===== src/rtl/phy_rx_deser_align_pkg.sv =====
// ---------------------------------------------------------------------------
// phy_rx_deser_align_pkg : shared COM default and lane FSM encoding. Rev 1.0
// ---------------------------------------------------------------------------
`default_nettype none

package phy_rx_deser_align_pkg;

   localparam logic [7:0] COM_DEFAULT = 8'hBC;

   typedef enum logic [1:0] {
      HUNT   = 2'd0,
      SYNC   = 2'd1,
      LOCKED = 2'd2
   } lane_state_t;

endpackage

`default_nettype wire


===== src/rtl/phy_rx_deser_align_lane.sv =====
// ---------------------------------------------------------------------------
// phy_rx_lane : one serial lane, COM-aligned deserializer with lock FSM. Rev 1.0
// ---------------------------------------------------------------------------
`default_nettype none

module phy_rx_lane
   import phy_rx_deser_align_pkg::*;
#(
   parameter int           W            = 8,
   parameter logic [W-1:0] COM          = W'(COM_DEFAULT),
   parameter int           LOCK_COMS    = 4,
   parameter int           MISALIGN_MAX = 2
) (
   input  logic         clk,
   input  logic         reset,
   input  logic         i_bit,
   output logic [W-1:0] o_word,
   output logic         o_valid,
   output logic         o_strobe,
   output logic         o_active
);

   localparam int BW = $clog2(W);
   localparam int CW = $clog2(LOCK_COMS + 1);
   localparam int MW = $clog2(MISALIGN_MAX + 1);
   localparam logic [BW-1:0] c_last_bit = BW'(W - 1);
   localparam logic [CW-1:0] c_com_sat  = CW'(LOCK_COMS);
   localparam logic [MW-1:0] c_mis_sat  = MW'(MISALIGN_MAX);

   lane_state_t   r_state, w_state_d;
   logic [W-1:0]  r_sr, w_nxt;
   logic [BW-1:0] r_bit_cnt, w_bit_cnt_d;
   logic [CW-1:0] r_com_cnt, w_com_cnt_d, w_com_inc;
   logic [MW-1:0] r_mis_cnt, w_mis_cnt_d, w_mis_inc;
   logic [W-1:0]  r_word, w_word_d;
   logic          r_valid, w_valid_d;
   logic          r_strobe, w_strobe_d;
   logic          w_boundary, w_is_com;

   always_ff @(posedge clk) begin
      if (reset) begin
         r_state   <= HUNT;
         r_sr      <= '0;
         r_bit_cnt <= '0;
         r_com_cnt <= '0;
         r_mis_cnt <= '0;
         r_word    <= '0;
         r_valid   <= 1'b0;
         r_strobe  <= 1'b0;
      end else begin
         r_state   <= w_state_d;
         r_sr      <= w_nxt;
         r_bit_cnt <= w_bit_cnt_d;
         r_com_cnt <= w_com_cnt_d;
         r_mis_cnt <= w_mis_cnt_d;
         r_word    <= w_word_d;
         r_valid   <= w_valid_d;
         r_strobe  <= w_strobe_d;
      end
   end

   always_comb begin
      w_nxt       = {r_sr[W-2:0], i_bit};
      w_boundary  = (r_bit_cnt == c_last_bit);
      w_is_com    = (w_nxt == COM);
      w_com_inc   = r_com_cnt + CW'(1);
      w_mis_inc   = r_mis_cnt + MW'(1);
      w_state_d   = r_state;
      w_bit_cnt_d = w_boundary ? '0 : r_bit_cnt + BW'(1);
      w_com_cnt_d = r_com_cnt;
      w_mis_cnt_d = r_mis_cnt;
      w_word_d    = r_word;
      w_valid_d   = r_valid;
      w_strobe_d  = 1'b0;
      case (r_state)
         HUNT: begin
            if (w_is_com) begin
               w_bit_cnt_d = '0;
               w_com_cnt_d = CW'(1);
               if (LOCK_COMS == 1) begin
                  w_state_d   = LOCKED;
                  w_mis_cnt_d = '0;
                  w_word_d    = w_nxt;
                  w_valid_d   = 1'b0;
                  w_strobe_d  = 1'b1;
               end else begin
                  w_state_d   = SYNC;
               end
            end
         end
         SYNC: begin
            if (w_boundary) begin
               if (!w_is_com) begin
                  w_state_d   = HUNT;
                  w_com_cnt_d = '0;
               end else if (w_com_inc >= c_com_sat) begin
                  // Lock edge also publishes the COM itself as the first (invalid) word.
                  w_state_d   = LOCKED;
                  w_com_cnt_d = c_com_sat;
                  w_mis_cnt_d = '0;
                  w_word_d    = w_nxt;
                  w_valid_d   = 1'b0;
                  w_strobe_d  = 1'b1;
               end else begin
                  w_com_cnt_d = w_com_inc;
               end
            end
         end
         LOCKED: begin
            if (w_boundary) begin
               w_word_d   = w_nxt;
               w_valid_d  = !w_is_com;
               w_strobe_d = 1'b1;
               if (w_is_com) w_mis_cnt_d = '0;
            end else if (w_is_com) begin
               if (w_mis_inc >= c_mis_sat) begin
                  w_state_d   = HUNT;
                  w_mis_cnt_d = c_mis_sat;
                  w_com_cnt_d = '0;
                  w_valid_d   = 1'b0;
               end else begin
                  w_mis_cnt_d = w_mis_inc;
               end
            end
         end
         default: w_state_d = HUNT;
      endcase
   end

   assign o_word   = r_word;
   assign o_valid  = r_valid;
   assign o_strobe = r_strobe;
   assign o_active = (r_state == LOCKED);

endmodule

`default_nettype wire


===== src/rtl/phy_rx_deser_align.sv =====
// ---------------------------------------------------------------------------
// phy_rx_deser_align : LANES independent serial-to-parallel lanes. Rev 1.0
// ---------------------------------------------------------------------------
`default_nettype none

module phy_rx_deser_align
   import phy_rx_deser_align_pkg::*;
#(
   parameter int           LANES        = 4,
   parameter int           W            = 8,
   parameter logic [W-1:0] COM          = W'(COM_DEFAULT),
   parameter int           LOCK_COMS    = 4,
   parameter int           MISALIGN_MAX = 2
) (
   input  logic               clk,
   input  logic               reset,
   input  logic [LANES-1:0]   serial_in,
   output logic [LANES*W-1:0] data_out,
   output logic [LANES-1:0]   valid_out,
   output logic [LANES-1:0]   strobe_out,
   output logic [LANES-1:0]   active_out,
   output logic               all_active
);

   for (genvar k = 0; k < LANES; k++) begin : g_lane
      phy_rx_lane #(
         .W            (W),
         .COM          (COM),
         .LOCK_COMS    (LOCK_COMS),
         .MISALIGN_MAX (MISALIGN_MAX)
      ) u_lane (
         .clk      (clk),
         .reset    (reset),
         .i_bit    (serial_in[k]),
         .o_word   (data_out[k*W +: W]),
         .o_valid  (valid_out[k]),
         .o_strobe (strobe_out[k]),
         .o_active (active_out[k])
      );
   end

   assign all_active = &active_out;

endmodule

`default_nettype wire

===== config.mk =====
export PLATFORM = ihp-sg13g2
export DESIGN_NAME = phy_rx_deser_align
export DESIGN_NICKNAME = d
export VERILOG_FILES = /design/src/rtl/phy_rx_deser_align_pkg.sv /design/src/rtl/phy_rx_deser_align_lane.sv /design/src/rtl/phy_rx_deser_align.sv
export SDC_FILE = /design/constraint.sdc
export NUM_CORES = 1
export LEC_CHECK = 0
export BUFFER_PORTS_ARGS = -buffer_cell sg13g2_buf_2
export CORE_MARGIN = 25
export CORE_UTILIZATION = 50
export DETAILED_ROUTE_END_ITERATION = 6
export PLACE_DENSITY_LB_ADDON = 0.25
export SETUP_SLACK_MARGIN = 0.02
export SYNTH_ARGS = -nofsm -noshare
export SYNTH_HDL_FRONTEND = slang
export SYNTH_SLANG_ARGS = --single-unit

===== constraint.sdc =====
create_clock -name clk -period 1.5 [get_ports clk]
set_input_delay 0.225 -clock clk [delete_from_list [all_inputs] [get_ports clk]]
set_output_delay 0.225 -clock clk [all_outputs]
set_load 0.005 [all_outputs]

* After elaboration in Yosys (flattened, before gate mapping)
Index checks and enable logic that the tools add are counted.
** Word-level totals
- Flip-flop bits (word level) :: 108
- Latch bits :: 0
- RAM bits :: 0
- Bits in read-only memories :: 0
- Input port bits :: 6
- Output and inout bits :: 45
- Logic and storage cells :: 325
- Memories kept :: 0
** Operators by class
- Add/subtract/negate cells :: 12
- Multipliers :: 0
- Div/mod/pow operators :: 0
- Order comparisons :: 8
- Equal/unequal tests :: 60
- Shift-type cells :: 0
- Mux-type cells :: 176
- Bitwise logic cells :: 0
- Reduce and logical (&&, ||, !) cells :: 37
** Operators by type and width (count)
- $mux W8 :: 16
- $mux W3 :: 40
- $mux W2 :: 56
- $reduce_and A6 Y1 :: 12
- $pmux W8 S2 :: 4
- $mux W1 :: 40
- $reduce_and A5 Y1 :: 8
- $ne A3 B3 Y1 const B :: 12
- $pmux W3 S3 :: 4
- $eq A8 B8 Y1 const B :: 4
- $ne A2 B1 Y1 const B :: 16
- $ne A2 B2 Y1 const B :: 16
- $add A3 B1 Y3 const B :: 8
- $pmux W2 S3 :: 4
- $pmux W1 S2 :: 8
- $pmux W2 S2 :: 4
- $eq A3 B3 Y1 const B :: 4
- $ge A3 B3 Y1 const B :: 4
- $reduce_bool A3 Y1 :: 4
- $add A2 B1 Y2 const B :: 4
- $eq A2 B1 Y1 const B :: 4
- $eq A2 B2 Y1 const B :: 4
- $ge A2 B2 Y1 const B :: 4
- $logic_not A2 Y1 :: 4
- 3 further kinds :: 9

* Logic depth before layout (Yosys ltp)
Gate-level depths: netlist of run 1.
- Depth in word-level cells :: 6
- Depth in mapped cells :: 7

* Hierarchy
Synthesis of run 1 repeated with hierarchy kept, for this count alone.
** Second synthesis, totals
- Cell total of the unflattened synthesis :: 498
- Area total of the unflattened synthesis :: 9387.4 µm²
** By module, submodules not included
- phy_rx_lane at g_lane[2].u_lane :: times used 1, cells each 135, area an instance 2449.4 µm², seq. area each 1322.7 µm²
- phy_rx_lane at g_lane[3].u_lane :: times used 1, cells each 120, area an instance 2318.7 µm², seq. area each 1322.7 µm²
- phy_rx_lane at g_lane[0].u_lane :: times used 1, cells each 123, area an instance 2316.9 µm², seq. area each 1322.7 µm²
- phy_rx_lane at g_lane[1].u_lane :: times used 1, cells each 119, area an instance 2287.9 µm², seq. area each 1322.7 µm²
- phy_rx_deser_align :: times used 1, cells each 1, area an instance 14.5 µm², seq. area each 0.0 µm²

* Worst setup path after synthesis of run 1
OpenSTA, ideal clock, no wires.
- Kind :: input to register
- Start :: input port serial_in[3]
- End :: register g_lane[3].u_lane.r_word[1]
- Library setup time :: 118 ps
- Arrival time :: 1010 ps
- Data required time :: 1382 ps
- Setup slack :: 372 ps
- Stages :: 7
- Path buffers :: 2
- Path through :: nor2_1 and4_1 buf_2 nand4_1 a21o_1 buf_4 mux2_1
** Between the ends
- Longest elaborated chain between the ends :: 3
** Ends and longest elaborated chain
- from (decl) :: line phy_rx_deser_align.sv:17 : input logic [LANES-1:0] serial_in,
- $eq A8 B8 Y1 :: line phy_rx_deser_align_lane.sv:65 : w_is_com = (w_nxt == COM);
- $ne A2 B1 Y1 (no source line)
- $reduce_and A5 Y1 (no source line)
- to (signal assigned) :: line phy_rx_deser_align_lane.sv:56 : r_word <= w_word_d;
- to (decl) :: line phy_rx_deser_align_lane.sv:35 : logic [W-1:0] r_word, w_word_d;
No other way between the ends.
A chain may end at the register's enable or synchronous reset.

* Final worst setup path of run 1
- Start :: register g_lane[3].u_lane.r_state[0]
- End :: output port all_active
** Between the ends
- Longest elaborated chain between the ends :: 2
** Ends and longest elaborated chain
- from (decl) :: line phy_rx_deser_align_lane.sv:30 : lane_state_t r_state, w_state_d;
- from (signal assigned) :: line phy_rx_deser_align_lane.sv:51 : r_state <= w_state_d;
- $eq A2 B2 Y1 :: line phy_rx_deser_align_lane.sv:133 : assign o_active = (r_state == LOCKED);
- $reduce_and A4 Y1 :: line phy_rx_deser_align.sv:42 : assign all_active = &active_out;
- to (decl) :: line phy_rx_deser_align.sv:22 : output logic all_active
No other way between the ends.

==> summary.md, run 1 <==
| Metric | Value |
|---|---|
| Data required, critical path | 1270 ps |
| First-pass DRT Iterations | 4 |
| Commonest non-fill, non-tap cells in the layout | 108 x dfrbpq_1, 108 x tiehi, 81 x nor2b_1 |
| Max Cap Viol | 0 |
| Htree depth | 4 |
| # rows | 35 |
| CTS buffer count | 17 |
| Leakage | between 400 and 500 nW |
| Antenna Cells | 0 |
| Cell area after layout | approximately 0.011 mm2 |
| Reg clk slew, reported paths | 40 ps |
| Max VDD drop | 10.2 mV |
| Worst r2r dst | g_lane[0].u_lane.o_word[3]$_SDFFE_PP0P_ |
| Antenna Nets Post-Route | 0 |
| P&R area growth vs syn | 16.4% |
| Gr ovfl total | 0 |
| DRT Metal2 WL | between 7000 and 8000 um |
| Number of global-route vias before repair | roughly 3.9k |
| Mapped Cells | between 500 and 600 |
| Worst skew pair latency | about 340 ps |
| Drt total wl | between 10000 and 15000 um |
| R2R cell count | 6 |
| Metal3 wire len | about 6700 um |
| Placed insts | around 660 |
| Setup bufs post-CTS | 0 |
| Final setup viols | 0 |
| WHS Path Cells | 2 |
| CP Class | register to output port |
| Critical Path Source Type | register |
| Hold Crit Class | input pin to register |
| Core area | ~0.018 mm2 |
| Ports | about 50 |
| Status | complete, but fails checks |
| Distinct cells, synth | 30 |
| Post-cts sizing count | 0 |
| Final slew viol count | 0 |
| First-pass GRT wire length | around 23000 um |
| Register area share after synthesis | 0.564 |
| Synthesized area per cell | approximately 18 um2 |
| Die outline height | 187 um |
| Highest clock rate | 0.742 GHz |
| Hold_buf cts | 0 |
| Clock Sinks | about 110 |
| Post-detail-place hpwl | between 10000 and 15000 um |
| Die ar. | approximately 0.035 mm2 |
| Post-Layout Cell Count | 678 |
| Fin worst setup slack | around 150 ps |
| Number of port buffers | 50 |
| CTS root buf | buf_4 |
| Finished Core Util | 0.606 |
| RD Place Congestion | roughly 0.49 |
| Reg2Reg Setup Slack | 210 ps |
| Unrepaired setup endpoints after global routing | no |
| Setup_tns | 0 ps |
| Max clock buf depth | 2 |
| Max-fanout violation count | 1 |
| Yosys warning count | 1 |
| Failing checks | fanout limit |
| GR Util All Layers | 0.0583 |
| Vias per Instance | 5.41 |
| Flops & latches, synth | 108 |
| Place WS | about 140 ps |
| Metal4 wire len | roughly 150 um |
| Fin. Hold Viols | 0 |
| Period minus WS final | approximately 1300 ps |
| Critical Path Sink Type | output port |
| Hold endpoint | g_lane[2].u_lane.r_sr[0]$_SDFF_PP0_ |
| Tcrit/Tclk final | 0.898 |
| Power Density | roughly 510 mW/mm2 |
| N_taps | 0 |
| Starting density of the core | 0.520 |
| Min-delay src | serial_in[2] |
| Fin nets | ~680 |
| Max Fanout on Critical Path | 8 |
| Worst slew margin | 0.877 |
| FF-to-FF Start | g_lane[0].u_lane.r_sr[6]$_SDFF_PP0_ |
| WL/cell | 21.5 um |
| Vias | 3668 |
| Slew @ Worst Pin | 309 ps |
| Residual DRC | 0 |
| Pin count of the biggest net entering global routing | 17 |
| Clock Skew | 2.71 ps |
| Post-DP Area | ~0.010 mm2 |
| WP data arrival | between 1000 and 1500 ps |
| DRT iter0 DRCs | 118 |
| Initial antenna violation count | 0 |
| Main synth FF type | dfrbpq_1 |
| Cell Area, Synth | approximately 0.0094 mm2 |
| Share of cells above drive strength 1 | 0.115 |
| Die W | around 190 um |
| CTS tree | done |
[synth_stat cells (6+ instances only)]
library cell | n | area share
dfrbpq_1 | 108 | 0.56
nor2b_1 | 81 | 0.078
buf_1 | 34 | 0.026
mux2_1 | 33 | 0.064
a21oi_1 | 26 | 0.025
nor3_1 | 23 | 0.022
nand2_1 | 21 | 0.016
nor2_1 | 20 | 0.015
nand3_1 | 17 | 0.016
o21ai_1 | 15 | 0.015
a21o_1 | 14 | 0.019
and2_1 | 14 | 0.014
nand2b_1 | 14 | 0.014
a22oi_1 | 10 | 0.012
buf_2 | 10 | 0.0097
nor4_1 | 10 | 0.012
xnor2_1 | 10 | 0.015
inv_1 | 9 | 0.0052
nand4_1 | 7 | 0.0081
and3_1 | 6 | 0.0081
nand3b_1 | 6 | 0.0081
xor2_1 | 6 | 0.0093
[critical path: stages, from the launching register on]
cell and delay, ps:
dfrbpq_1 240, nand2b_2 230, nor4_2 190, buf_2 120
[kinds of logic after synthesis]
family                 Yosys count  synth area share
AO/OA/AOI/OAI                   65            0.0702
AND/OR/NAND/NOR                230             0.226
flip-flops                     108             0.564
multiplexers                    33            0.0638
buffers and inverters           58            0.0501
XOR/XNOR                        16            0.0248
other                            1          0.000774
[routing by layer]
metal	up-vias	part of all wire	global-route usage
Metal1	2021	-	-
Metal2	1610	0.53	0.142
Metal3	37	0.46	0.0962
Metal4	0	0.010	0
Metal5	-	0	0
[state kept, by name, summed over array words and instances, names as in the netlist]
register,count
g_lane.u_lane.o_word,32
g_lane.u_lane.r_state,8
g_lane.u_lane.o_valid,4
g_lane.u_lane.r_bit_cnt,12
g_lane.u_lane.r_mis_cnt,8
g_lane.u_lane.r_sr,28
g_lane.u_lane.o_strobe,4
g_lane.u_lane.r_com_cnt,12
[how the worst max path moves through the flow]
stage,start,slack (ps),cells past startpoint,to
floorplan,serial_in[3],370,7,g_lane[3].u_lane.o_word[1]$_SDFFE_PP0P_
global route,g_lane[2].u_lane.r_state[0]$_SDFFE_PP0P_,40,3,all_active
CTS,g_lane[3].u_lane.r_state[0]$_SDFFE_PP0P_,30,3,all_active
finish,g_lane[3].u_lane.r_state[0]$_SDFFE_PP0P_,150,3,all_active
detailed placement,serial_in[0],140,7,g_lane[0].u_lane.o_word[3]$_SDFFE_PP0P_
global placement,serial_in[2],200,8,g_lane[2].u_lane.o_valid$_SDFFE_PP0P_
[per-stage QoR]
step	hold WS [ps]	power (W)
after floorplan	264	0.00411
after global placement	273	0.00414
after detailed placement	276	0.00415
after CTS	40.0	0.00564
after global routing	29.8	0.00575
final	58.3	0.00559
[where the power goes]
group          switching (W)  total [W]  internal (W)
Clock               0.000674    0.00149      0.000813
Sequential         0.0000242    0.00397       0.00394
Combinational      0.0000892   0.000139     0.0000499
[layout make-up]
| class | count | area [um2] |
|---|---|---|
| clock buffer | 17 | 392 |
| clock inverter | 4 | 21.8 |
| fill | 943 | 7110 |
| inverter | 10 | 56.2 |
| multi-input combinational | 344 | 3630 |
| sequential | 108 | 5290 |
| tie | 108 | 784 |
| timing repair buffer | 87 | 746 |
Power figures use the tool's default switching activity.
==> run 2: changes to the inputs <==
==> constraint.sdc (replaced) <==
create_clock -name clk -period 1.1 [get_ports clk]
set_input_delay 0.165 -clock clk [delete_from_list [all_inputs] [get_ports clk]]
set_output_delay 0.165 -clock clk [all_outputs]
set_load 0.005 [all_outputs]
==> run 2 against run 1 <==
Critical endpoint is now g_lane[1].u_lane.o_word[2]$_SDFFE_PP0P_. Die area unchanged. Critical path depth is 3 higher. Design area is 10% higher. Largest cell class unchanged. Wire length rose by 17%. Register-to-register slack worse by 300 ps. Non-clock buffer count up 96. The run ends with fanout limit, setup timing unresolved. Sequential share of layout area is 4.3 points lower. Critical path type is now register to register.
==> summary.md, run 2 (same netlist as run 1, synthesis figures left out) <==
| Metric | Value |
|---|---|
| Placed insts | between 600 and 700 |
| Fin. Hold Viols | 0 |
| Number of global-route vias before repair | approximately 4.2k |
| Clock network fraction of design power | 0.264 |
| Antenna Cells | 0 |
| Finished Core Util | 0.668 |
| Cell internal pwr | ~0.0066 W |
| Post-detail-place hpwl | approximately 12000 um |
| Post-Layout Cell Count | about 770 |
| Critical Path Source Type | register |
| Combinational Power Share | 0.028 |
| Reg clk slew, reported paths | ~40 ps |
| # rows | 35 |
| N_taps | 0 |
| Htree depth | 4 |
| Tcrit/Tclk final | 1.08 |
| CTS root buf | buf_4 |
| Drt total wl | 17000 um |
| Sequential power share | 0.708 |
| Number of port buffers | 50 |
| DRT Metal2 WL | ~9600 um |
| Commonest non-fill, non-tap cells in the layout | 108 x tiehi, 97 x dfrbpq_1, 91 x buf_1 |
| Die W | roughly 190 um |
| Clock Skew | slightly below 4 ps |
| Period minus WS final | between 1000 and 1500 ps |
| Power Density | approximately 640 mW/mm2 |
| P&R area growth vs syn | 28.3% |
| CTS tree | done |
| WP data arrival | approximately 1400 ps |
| Commonest non-fill, non-tap cell in the layout | tiehi |
| Max-fanout violation count | 1 |
| Max clock buf depth | 2 |
| Vias | about 4.2k |
| Data required, critical path | between 1000 and 1500 ps |
| Starting density of the core | 0.520 |
| Sw Pwr | between 0.001 and 0.0015 W |
| DRT iter0 DRCs | 183 |
| Gr ovfl total | 0 |
| Die outline height | around 190 um |
| Core area | ~0.018 mm2 |
| Worst skew pair latency | roughly 340 ps |
| First-pass GRT wire length | 25800 um |
| Residual DRC | 0 |
| Status | complete, but fails checks |
| Failing checks | fanout limit, setup timing |
| Cell area after layout | approximately 0.012 mm2 |
| CP Class | register to register |
| Max reg flops | 32 |
| Max VDD drop | between 15 and 20 mV |
| Switching share of power | 0.140 |
| Highest clock rate | ~0.84 GHz |
| Die ar. | ~0.035 mm2 |
| Worst slew margin | 0.915 |
| Post-DP Area | between 0.01 and 0.015 mm2 |
| Highest metal used | Metal4 |
| WL/cell | between 20 and 25 um |
| Max Fanout on Critical Path | 8 |
| Fin nets | between 700 and 800 |
| CTS buffer count | 17 |
| Leakage | around 450 nW |
| Metal4 wire len | 529 um |
| Place WS | -80.5 ps |
| Initial antenna violation count | 0 |
| Antenna Nets Post-Route | 0 |
| Final slew viol count | 0 |
| Fin worst setup slack | -89.1 ps |
| Slew @ Worst Pin | 212 ps |
| First-pass DRT Iterations | 4 |
| Tot Pwr | around 0.0076 W |
| Final setup viols | 24 |
| Share of cells above drive strength 1 | 0.198 |
| Hold Crit Class | input pin to register |
| GR Util All Layers | 0.0634 |
| Unrepaired setup endpoints after global routing | yes |
| Pin count of the biggest net entering global routing | 17 |
| Critical Path Sink Type | register |
| Vias per Instance | roughly 5.4 |
| RD Place Congestion | 0.491 |
| Clock Sinks | approximately 110 |
| Metal3 wire len | slightly below 7000 um |
| Ports | slightly above 50 |
| Max Cap Viol | 0 |
-- run 2: stage by stage --
stage,TNS (ps),hold slack [ps]
3_5_place_dp,-1370,273
3_3_place_gp,-489,271
2_1_floorplan,-111,264
4_1_cts,-247,4.81
6_report,-877,65.8
5_1_grt,-3270,51.3
-- run 2: cell type report --
cell class / count / area (um2)
Clock buffer: 17 / 392
Sequential cell: 108 / 5310
Fill cell: 860 / 6000
Tie cell: 108 / 784
Inverter: 10 / 67.1
Clock inverter: 4 / 21.8
Multi-Input combinational cell: 344 / 3790
Timing Repair Buffer: 183 / 1670
-- run 2: repair_timing --
item | CTS | global route
pin swaps | 15 | 32
hold endpoints to repair | 1 | 1
gates resized for setup | 25 | 49
hold buffers | 1 | 1
setup endpoints to repair | 45 | 70
setup buffers | 39 | 19
-- run 2: critical path: stages (launching register included) --
cell and delay (ps):
dfrbpq_2 190, buf_1 130, nor2b_1 180, nand4_1 190, and2_2 150, buf_8 100, mux2_1 140
-- run 2: power groups by stage --
stage                     Sequential [W]  Combinational [W]  Clock [W]
after detailed placement         0.00547           0.000192          0
final                            0.00541           0.000212    0.00202
after global placement           0.00546           0.000188          0
after global routing             0.00541           0.000241    0.00221
after CTS                        0.00541           0.000198    0.00208
after floorplan                  0.00546           0.000139          0
-- run 2: path summary, 6_finish.rpt --
path | end | depth (start not counted) | slack [ps] | startpoint
worst max-delay path | g_lane[1].u_lane.o_word[2]$_SDFFE_PP0P_ | 6 | -90 | g_lane[1].u_lane.r_state[1]$_SDFFE_PP0P_
worst min register to register | g_lane[3].u_lane.r_sr[5]$_SDFF_PP0_ | 1 | 280 | g_lane[3].u_lane.r_sr[4]$_SDFF_PP0_
worst min-delay path | g_lane[3].u_lane.r_sr[0]$_SDFF_PP0_ | 3 | 70 | serial_in[3]
worst max register to register | g_lane[1].u_lane.o_word[2]$_SDFFE_PP0P_ | 6 | -90 | g_lane[1].u_lane.r_state[1]$_SDFFE_PP0P_
-- run 2: per-layer routing --
layer / up-vias / GRT usage
Metal1: 2213 / -
Metal2: 1836 / 0.162
Metal3: 118 / 0.0991
Metal4: 0 / 0
Metal5: - / 0
==> run 3: changes to the inputs <==
--- a/config.mk
+++ b/config.mk
@@ -8,9 +8,9 @@
 export BUFFER_PORTS_ARGS = -buffer_cell sg13g2_buf_2
 export CORE_MARGIN = 25
 export CORE_UTILIZATION = 50
+export CTS_CLUSTER_SIZE = 5
 export DETAILED_ROUTE_END_ITERATION = 6
 export PLACE_DENSITY_LB_ADDON = 0.25
-export SETUP_SLACK_MARGIN = 0.02
 export SYNTH_ARGS = -nofsm -noshare
 export SYNTH_HDL_FRONTEND = slang
 export SYNTH_SLANG_ARGS = --single-unit
==> run 3 against run 2 <==
Clock power hardly changed. Non-clock buffer count is 9 lower. Critical path type unchanged. Wire length is 3.7% lower. Sequential cell count stayed put. Design area is 1.2% lower. Highest routed layer unchanged. The flow still finishes with violations (fanout limit, setup timing). Power hardly changed.
==> summary.md, run 3 (same netlist as run 1, synthesis figures left out) <==
| Metric | Value |
|---|---|
| Status | complete, but fails checks |
| Failing checks | fanout limit, setup timing |
| Final setup viols | 9 |
| GR Util All Layers | 0.0626 |
| Gr ovfl total | 0 |
| Worst path slowest cell | and4_2 |
| Vias | 4113 |
| GR Layer Usage Metal3 | 0.0992 |
| Share of cells above drive strength 1 | 0.186 |
| Worst skew pair latency | around 340 ps |
| DRT iter0 DRCs | 170 |
| Die outline height | 187 um |
| Antenna Cells | 0 |
| Hold Crit Class | input pin to register |
| Number of port buffers | 50 |
| Drt total wl | 16400 um |
| Final slew viol count | 0 |
| First-pass DRT Iterations | 4 |
| Antenna Nets Post-Route | 0 |
| Critical Path Source Type | register |
| CP Cell Sequence | nor2b_2, and4_2, nand4_1, and2_2, buf_8, mux2_1 |
| Max Fanout on Critical Path | 8 |
| CTS buffer count | 17 |
| Commonest non-fill, non-tap cells in the layout | 108 x tiehi, 96 x dfrbpq_1, 91 x buf_1 |
| Max reg flops | 32 |
| Core area | 0.0180 mm2 |
| Max clock buf depth | 2 |
| CP Class | register to register |
| Clock Skew | just over 4 ps |
| Clock Sinks | between 100 and 150 |
| RD Place Congestion | about 0.49 |
| Data required, critical path | around 1300 ps |
| Tcrit/Tclk final | 1.05 |
| Power Density | ~640 mW/mm2 |
| Worst slew margin | 0.921 |
| FF-to-FF Start | g_lane[1].u_lane.r_sr[6]$_SDFF_PP0_ |
| GRT busiest layer | Metal2 |
| Critical Path Max Stage Delay | 230 ps |
| Max VDD drop | about 15 mV |
| Fin nets | about 770 |
| Metal2 usage | 0.158 |
| N_taps | 0 |
| CTS tree | done |
| P&R area growth vs syn | 26.7% |
| Number of global-route vias before repair | 4225 |
| Period minus WS final | about 1200 ps |
| Leakage | roughly 450 nW |
| CTS root buf | buf_4 |
| Tot Pwr | about 0.0076 W |
| Setup_tns | -414 ps |
| Ports | approximately 50 |
| Highest clock rate | 0.867 GHz |
| Fin worst setup slack | -53.5 ps |
| Initial antenna violation count | 0 |
| Die ar. | about 0.035 mm2 |
| First-pass GRT wire length | approximately 26000 um |
| Pin count of the biggest net entering global routing | 17 |
| Residual DRC | 0 |
| Max-fanout violation count | 1 |
| WP data arrival | between 1000 and 1500 ps |
| Metal4 usage in global routing | 0 |
| Vias per Instance | roughly 5.4 |
| WL/cell | 21.4 um |
| Reg clk slew, reported paths | around 40 ps |
| Min-delay src | serial_in[3] |
| Starting density of the core | 0.520 |
| Critical Path Sink Type | register |
| Max Cap Viol | 0 |
| Fin. Hold Viols | 0 |
| Post-detail-place hpwl | ~12000 um |
| Min Hold Slack | 63.6 ps |
| Die W | 187 um |
| Critical path origin | g_lane[1].u_lane.r_sr[6]$_SDFF_PP0_ |
| Unrepaired setup endpoints after global routing | yes |
| Commonest non-fill, non-tap cell in the layout | tiehi |
| # rows | 35 |
| Slew @ Worst Pin | a little under 200 ps |
| Htree depth | 4 |
[run 3: layout make-up]
cell class	instances	area, um2
clock buffer	17	392
clock inverter	4	21.8
multi-input combinational	344	3770
timing repair buffer	174	1540
tie	108	784
sequential	108	5310
fill	866	6140
inverter	10	70.8
[run 3: path summary, 6_finish.rpt]
kind / end / slack (ps) / depth (start not counted)
worst max-delay path: g_lane[1].u_lane.o_word[2]$_SDFFE_PP0P_ / -50 / 6
worst min-delay path: g_lane[3].u_lane.r_sr[0]$_SDFF_PP0_ / 60 / 3
worst min register to register: g_lane[3].u_lane.r_sr[5]$_SDFF_PP0_ / 280 / 1
worst max register to register: g_lane[1].u_lane.o_word[2]$_SDFFE_PP0P_ / -50 / 6
[run 3: per-layer routing]
layer,wire length (um),up-vias,share of wire
Metal1,-,2194,-
Metal2,9150,1837,0.56
Metal3,6880,82,0.42
Metal4,338,0,0.021
Metal5,0,-,0
[run 3: worst max-delay path, delay by kind of cell (launching register included)]
kind	cells	cell delay, ps
buf+inv	1	100
flops	1	180
simple gates	4	620
mux	1	140
[run 3: metrics by stage]
stage	std cells	utilization	setup WS, ps	instance area, um2
after global placement	698	0.602	-28.7	10900
after CTS	753	0.643	-59.7	11600
after detailed placement	699	0.603	-80.5	10900
after floorplan	618	-	-13.9	10200
after global routing	765	0.659	-117	11900
final	765	0.659	-53.5	11900
[run 3: repair_timing]
item	CTS	global route
hold buffers	1	1
gates resized for setup	16	46
gates cloned	0	0
pin swaps	9	22
hold endpoints to repair	1	1
endpoints found under the setup margin	42	69
setup buffers	33	20
[run 3: power breakdown]
part	total, W	switching (W)	internal, W
clock	0.00202	0.000910	0.00111
sequential	0.00541	0.0000328	0.00538
combinational	0.000211	0.000127	0.0000840
total	0.00764	0.00107	0.00657
